--- src/rtl/sipo_pkg.sv ---
// Shared constants and helpers for the serial-in/parallel-out receiver.
// clog2_w sizes the bit counter and never returns less than 1.
package sipo_pkg;

  localparam int DEF_WIDTH = 4;

  function automatic int clog2_w(input int width);
    int r;
    r = 1;
    while ((1 << r) < width) r++;
    return r;
  endfunction

endpackage

--- src/rtl/sipo_bit_counter.sv ---
// Bit position within the current word; last flags the edge that samples the final bit.
// Zero latency on last; load1 (re-sync with a bit) beats clr, which beats en.
module sipo_bit_counter
  import sipo_pkg::*;
#(
  parameter int WIDTH = DEF_WIDTH,
  localparam int CW = clog2_w(WIDTH)
) (
  input  logic          clk,
  input  logic          reset_n,
  input  logic          en,
  input  logic          clr,
  input  logic          load1,
  output logic [CW-1:0] cnt,
  output logic          last
);

  localparam logic [CW-1:0] CNT_LAST = CW'(WIDTH - 1);

  logic [CW-1:0] cnt_q, cnt_d;

  always_comb begin
    cnt_d = cnt_q;
    if (load1) begin
      cnt_d = CW'(1);
    end else if (clr) begin
      cnt_d = '0;
    end else if (en) begin
      cnt_d = (cnt_q == CNT_LAST) ? '0 : cnt_q + 1'b1;
    end
  end

  always_ff @(posedge clk or negedge reset_n) begin
    if (!reset_n) begin
      cnt_q <= '0;
    end else begin
      cnt_q <= cnt_d;
    end
  end

  assign cnt  = cnt_q;
  assign last = en & (cnt_q == CNT_LAST);

endmodule

--- src/rtl/sipo_deserializer.sv ---
// Serial-in/parallel-out receiver: assembles WIDTH-bit words into a valid/ready holding register.
// Word appears at the last-bit edge; if the holder is full and not drained, the word is dropped and overrun latches.
module sipo_deserializer
  import sipo_pkg::*;
#(
  parameter int WIDTH     = DEF_WIDTH,
  parameter bit MSB_FIRST = 1'b1
) (
  input  logic             clk,
  input  logic             reset_n,
  input  logic             din,
  input  logic             din_en,
  input  logic             sync,
  output logic [WIDTH-1:0] pout,
  output logic             pout_valid,
  input  logic             pout_ready,
  output logic             overrun,
  input  logic             clr_overrun
);

  localparam int CW = clog2_w(WIDTH);

  logic [WIDTH-1:0] sr_q, sr_d, shifted, first_bit;
  logic [WIDTH-1:0] pout_q, pout_d;
  logic             vld_q, vld_d;
  logic             ovr_q, ovr_d;
  logic [CW-1:0]    cnt_unused;
  logic             last;

  // A sync pulse takes precedence over normal counting, so completion is only possible without sync.
  sipo_bit_counter #(.WIDTH(WIDTH)) u_cnt (
    .clk     (clk),
    .reset_n (reset_n),
    .en      (din_en & ~sync),
    .clr     (sync & ~din_en),
    .load1   (sync & din_en),
    .cnt     (cnt_unused),
    .last    (last)
  );

  generate
    if (MSB_FIRST) begin : g_msb
      assign shifted   = {sr_q[WIDTH-2:0], din};
      assign first_bit = {{(WIDTH-1){1'b0}}, din};
    end else begin : g_lsb
      assign shifted   = {din, sr_q[WIDTH-1:1]};
      assign first_bit = {din, {(WIDTH-1){1'b0}}};
    end
  endgenerate

  always_comb begin
    sr_d = sr_q;
    if (sync) begin
      if (din_en) sr_d = first_bit;
    end else if (din_en) begin
      sr_d = shifted;
    end
  end

  // Overrun set is applied after the clear so a simultaneous set wins.
  always_comb begin
    pout_d = pout_q;
    vld_d  = vld_q;
    ovr_d  = ovr_q;
    if (clr_overrun) ovr_d = 1'b0;
    if (last) begin
      if (!vld_q || pout_ready) begin
        pout_d = shifted;
        vld_d  = 1'b1;
      end else begin
        ovr_d = 1'b1;
      end
    end else if (vld_q && pout_ready) begin
      vld_d = 1'b0;
    end
  end

  always_ff @(posedge clk or negedge reset_n) begin
    if (!reset_n) begin
      sr_q   <= '0;
      pout_q <= '0;
      vld_q  <= 1'b0;
      ovr_q  <= 1'b0;
    end else begin
      sr_q   <= sr_d;
      pout_q <= pout_d;
      vld_q  <= vld_d;
      ovr_q  <= ovr_d;
    end
  end

  assign pout       = pout_q;
  assign pout_valid = vld_q;
  assign overrun    = ovr_q;

endmodule

--- config.mk ---
export PLATFORM = asap7
export DESIGN_NAME = sipo_deserializer
export DESIGN_NICKNAME = d
export VERILOG_FILES = /design/src/rtl/sipo_pkg.sv /design/src/rtl/sipo_bit_counter.sv /design/src/rtl/sipo_deserializer.sv
export SDC_FILE = /design/constraint.sdc
export NUM_CORES = 1
export LEC_CHECK = 0
export BUFFER_PORTS_ARGS = -buffer_cell BUFx2_ASAP7_75t_R
export CORE_MARGIN = 2.5
export CORE_UTILIZATION = 46
export CORNER = TC
export DETAILED_ROUTE_END_ITERATION = 12
export PLACE_DENSITY = 0.84
export SLEW_MARGIN = 0
export SYNTH_ARGS = -nofsm -noshare
export SYNTH_HDL_FRONTEND = slang
export SYNTH_SLANG_ARGS = --single-unit
--- constraint.sdc ---
# times in ps, capacitances in fF
create_clock -name clk -period 180 [get_ports clk]
set_clock_uncertainty 5 [all_clocks]
set_input_delay 9 -clock clk [delete_from_list [all_inputs] [get_ports clk]]
set_output_delay 9 -clock clk [all_outputs]
set_load 0.5 [all_outputs]
After elaboration in Yosys (flattened, before gate mapping)

Index checks and enable logic that the tools add are counted.

$add $sub $neg: 1
Eq/ne operators: 2
Multiplexer cells: 13
Bitwise operators: 6
Reductions and logical operators: 7

Operator list:

| kind                                                                    | count |
|---|---|
| 3-bit two-way mux                                                       | 3 |
| 2-bit two-way mux                                                       | 4 |
| 1-bit two-way mux                                                       | 6 |
| 1-bit AND                                                               | 4 |
| 2-bit AND reduction                                                     | 2 |
| 3-bit nonzero test                                                      | 1 |
| 2-bit by 1-bit adder with 2-bit output, second input constant           | 1 |
| 2-bit == test, second input constant                                    | 1 |
| 2-bit by 1-bit inequality test with 1-bit output, second input constant | 1 |
| 1-bit NOT                                                               | 2 |
| 2-bit nonzero test                                                      | 1 |
| 1-bit logical AND                                                       | 1 |
| 1-bit zero test                                                         | 1 |
| 1-bit logical OR                                                        | 1 |

Register bits after elaboration: 11
Input bits: 7
Output and inout port bits: 6
Logic and storage cells: 34

Logic depth before layout (Yosys ltp)

Depth after elaboration: 5
Depth in mapped cells: 4
Gate-level depth less buffers: 3

Cells and area by module

From an unflattened synthesis, not the netlist that was laid out.

Cells, all modules: 56
Area, all modules: 7.625 µm²

Modules (own cells, without submodules):

| module            | times used | cells an instance | area an instance (µm²) | seq. area each (µm²) |
|---|---|---|---|---|
| sipo_deserializer | 1          | 42                | 5.963                  | 3.412 |
| sipo_bit_counter  | 1          | 14                | 1.662                  | 0.758 |

Least setup slack after synthesis

Ideal clock, no wire load.

Path kind: register to register
Start point: reg vld_q, in the netlist pout_valid
End point: reg pout_q[0], in the netlist pout[0]
Library setup time: 26.1 ps
Data arrival time: 153.5 ps
Required time: 148.9 ps
Setup slack: -4.6 ps
Stages on the path, launching flop included: 4
Buffers on the path: 0
Period minus slack after synthesis: 184.6 ps
Cell sequence: DFFASRHQNx1 -> NOR2x1 -> OR5x1 -> AOI21x1

Word-level cells in the longest chain between the ends: 3

Ends and longest elaborated chain:

| what                                 | line                    | source |
|---|---|---|
| start: declaration                   | sipo_deserializer.sv:25 | `logic vld_q, vld_d;` |
| start signal: assignment             | sipo_deserializer.sv:87 | `vld_q <= vld_d;` |
| 1-bit zero test                      | sipo_deserializer.sv:67 | `if (!vld_q \|\| pout_ready) begin` |
| 1-bit logical OR                     | sipo_deserializer.sv:67 |  |
| 2-bit AND reduction (no source line) | -                       |  |
| end signal: assignment               | sipo_deserializer.sv:86 | `pout_q <= pout_d;` |
| end: declaration                     | sipo_deserializer.sv:24 | `logic [WIDTH-1:0] pout_q, pout_d;` |

Every way passes these cells.
A chain may end at the register's enable or synchronous reset.

Worst setup path after layout

Same ends and word-level chain as after synthesis.

==> run_results.csv <==
group,metric,value,unit
hold_path,min_path_type,"input pin to flop",
routing,highest_layer,"M5",
grt,grt_pass1_wl,247,um
synth,synth.distinct_cells,18,
setup_path,worstSetupStartpointType,"flop",
routing,wl_m4,19,um
sta,finalSetupViolCount,2,
power,leakage,7.28,nW
sta,max_slew_margin,85.3,%
setup_path,rrSetupSlack,-1,ps
routing,dr_total_vias,547,
sta,finalCriticalPeriod,181,ps
synth,yosys.area_share.adder,0,%
floorplan,dieArea,81.9,um2
setup_path,cp_data_arrival_time,198,ps
sta,worstMarginPinSlew,47.0,ps
placement,gp_congestion,0.478,
finish,drive_gt1_share,38.6,%
grt,grt_max_degree,12,
finish,final_core_util,73.6,%
setup_path,crit_chain,"NOR2x1, OR5x1, AOI21x1",
hold_path,worstHoldEndpoint,"u_cnt.cnt[1]",
routing,post_drt_wl_per_cell,1.31,um
routing,routed_via_density,4.72,
routing,drt_pass1_iterations,2,
grt,grt-ovfl-total,0,
routing,postRouteWirelength,152,um
routing,drc_errors,0,
hold_path,holdPathStages,4,
floorplan,start_util,49.9,%
finish,multi_input_area,2.68,um2
finish,fillers,83,
routing,wl_m2,50,um
setup_path,r2r_cells,3,
routing,drt-initial-drc-count,42,
synth,synth-compound-area-share,13.9,%
synth,yosys_register_bits,11,
synth,synth_comb_area_leader,"simple AND/OR/NAND/NOR gates",
synth,avgSynthCellArea,0.157,um2
status,failed_checks,"setup timing",
clock_network,clkSinkCount,11,
sta,hold_violations,0,
setup_path,crit_family,"simple AND/OR/NAND/NOR gates",
setup_path,r2r-start,"pout_valid",
grt,grt.total_usage,2.49,%
finish,final_area,11.1,um2
grt,grt_pass1_vias,558,
placement,numPlacedInstances,102,
synth,synth_seq_area_share,55.3,%
status,status,"finished, violations left",
finish,regArea,4.17,um2
floorplan,core_area,15.1,um2
synth,synthCells,48,
clock_network,cts_buffer_depth,2,
power,power_density,18800,mW/mm2
sta,final.period_utilization,101,%
setup_path,end_kind,"flop",
clock_network,cts_buffers,3,
setup_path,crit_buf_inv,0,
finish,nets,96,
clock_network,cts_max_level,1,
clock_network,clk_pin_slew,23,ps
run,cap_violations,0,
clock_network,cts_tree,"built",
placement,port-buffer-count,12,
setup_path,reg2reg_to,"pout[0]",
finish,antennaDiodeCount,0,
sta,max_freq,5520,MHz
routing,wl_m3,71,um
setup_path,slowest_stage,"DFFASRHQNx1",
sta,grt_setup_unrepaired,"true",
floorplan,die_w,9.05,um
routing,ant_nets,0,
clock_network,clk_latency,41,ps
finish,stdcell_count,116,
floorplan,fp-row-count,14,
sta,setup_ws,-1.28,ps
setup_path,crit_required,196,ps
floorplan,fp.dieH,9.05,um
power,peakVddDrop,0.00481,V
floorplan,top_level_ports,13,
synth,netlist_area,7.54,um2
synth,yosys_warnings,1,
setup_path,path_class,"flop to flop",
clock_network,ctsRootBufferMaster,"BUFx2",
finish,synthToLayoutAreaGrowth,47.4,%
placement,place_area,9.96,um2
sta,slew_violations,0,
hold_path,min-delay-start,"sync",
synth,synthSimpleGateAreaFrac,19.5,%
setup_path,slowest_delay,67,ps
synth,synthXorXnorAreaFrac,2.13,%
placement,dp_hpwl,124,um
setup_path,cp_max_fo,4,
-- cells by family (layout without fill, tap and decap cells) --
logic type | after synthesis | after routing
DFF | 11 | 11
xor gates and xnor gates | 1 | 1
other | 1 | 11
and+or+nand+nor | 15 | 15
buffers and inverters | 11 | 41
AOI/OAI and AO/OA | 9 | 9
-- final cells by class --
cell class / count / share of cell area, %
tap: 28 / 7.35
clock buffer: 4 / 3.81
multi-input combinational: 25 / 24.1
timing repair buffer: 27 / 18.4
sequential: 11 / 37.5
tie: 11 / 4.33
inverter: 10 / 4.46
-- layer usage --
| metal | up-vias | global-route usage, % |
|---|---|---|
| M7 | - | 0 |
| M6 | 0 | 0 |
| M5 | 0 | 1.70 |
| M4 | 6 | 1.48 |
| M3 | 25 | 4.76 |
| M2 | 285 | 4.34 |
| M1 | 231 | - |
-- worst reg2reg max path, stage delays in order (launching register included) --
cell and delay (ps):
DFFASRHQNx1 67, NOR2x1 14, OR5x1 58, AOI21x1 18
-- layout by cell type, fill, tap and decap left out --
cell and instances:
TIEHIx1 11, XNOR2x2 1, AND3x1 1, OR2x2 1, OAI21x1 3, AOI21x1 4, DFFASRHQNx1 11, AO21x1 1
BUFx3 5, OR3x1 3, OAI22x1 1, OR5x1 1, NAND2x1 1, INVx5 1, INVx1 9, NOR2x1 3
OR4x1 1, BUFx10 1, BUFx2 25, AND5x1 4
-- registers in the layout (all words and copies together), names as in the netlist --
name        flops
pout            4
sr_q            3
u_cnt.cnt       2
overrun         1
pout_valid      1
-- report_power, final --
part | internal, W | leakage, nW | total (W) | switching, W
clock network | 0.0000402 | 0.512 | 0.0000649 | 0.0000247
logic | 0.0000291 | 4.90 | 0.0000519 | 0.0000228
registers | 0.0000797 | 1.86 | 0.0000926 | 0.0000129
-- synthesized netlist by cell type (all sizes together) --
cell	number	share of area, %
AND5	4	6.2
TIEHI	1	0.58
AO21	1	1.2
XNOR2	1	2.1
BUF	1	1.9
OAI21	3	4.6
INV	10	6.6
OR5	1	1.5
OR3	3	3.5
AOI21	4	6.2
OAI22	1	1.9
NOR2	3	3.5
OR2	1	1.2
NAND2	1	1.2
OR4	1	1.4
AND3	1	1.2
DFFASRHQN	11	55
-- how the worst max path moves through the flow --
stage	from	to	slack, ps	depth (start not counted)
global route	pout_valid	pout[1]	-6	3
detailed placement	pout_valid	pout[3]	-8	3
CTS	pout_valid	pout[1]	-0.7	3
global placement	pout_valid	pout[3]	-5	3
floorplan	u_cnt.cnt[1]	pout[0]	-3	2
finish	pout_valid	pout[0]	-1	3
-- repair_timing --
| action | 4_1_cts | 5_1_grt |
|---|---|---|
| resized for setup | 0 | 0 |
| hold buffers | 10 | 0 |
| setup buffers | 0 | 0 |
| setup endpoints to repair | 4 | 4 |
| cloned | 0 | 0 |
| hold endpoints to repair | 16 | 0 |
| pin swaps | 2 | 0 |
-- per-stage QoR --
stage / setup slack, ps / hold WS (ps) / power, W / setup TNS [ps]
CTS: -0.652 / 4.39 / 0.000211 / -1.26
detailed placement: -8.12 / 8.08 / 0.000144 / -28.6
finish: -1.28 / 4.84 / 0.000209 / -2.25
global route: -6.29 / 4.78 / 0.000218 / -16.4
floorplan: -3.15 / -17.2 / 0.000118 / -12.6
global placement: -5.47 / 7.64 / 0.000143 / -21.7
No activity file was read; power rests on OpenSTA's default activity.
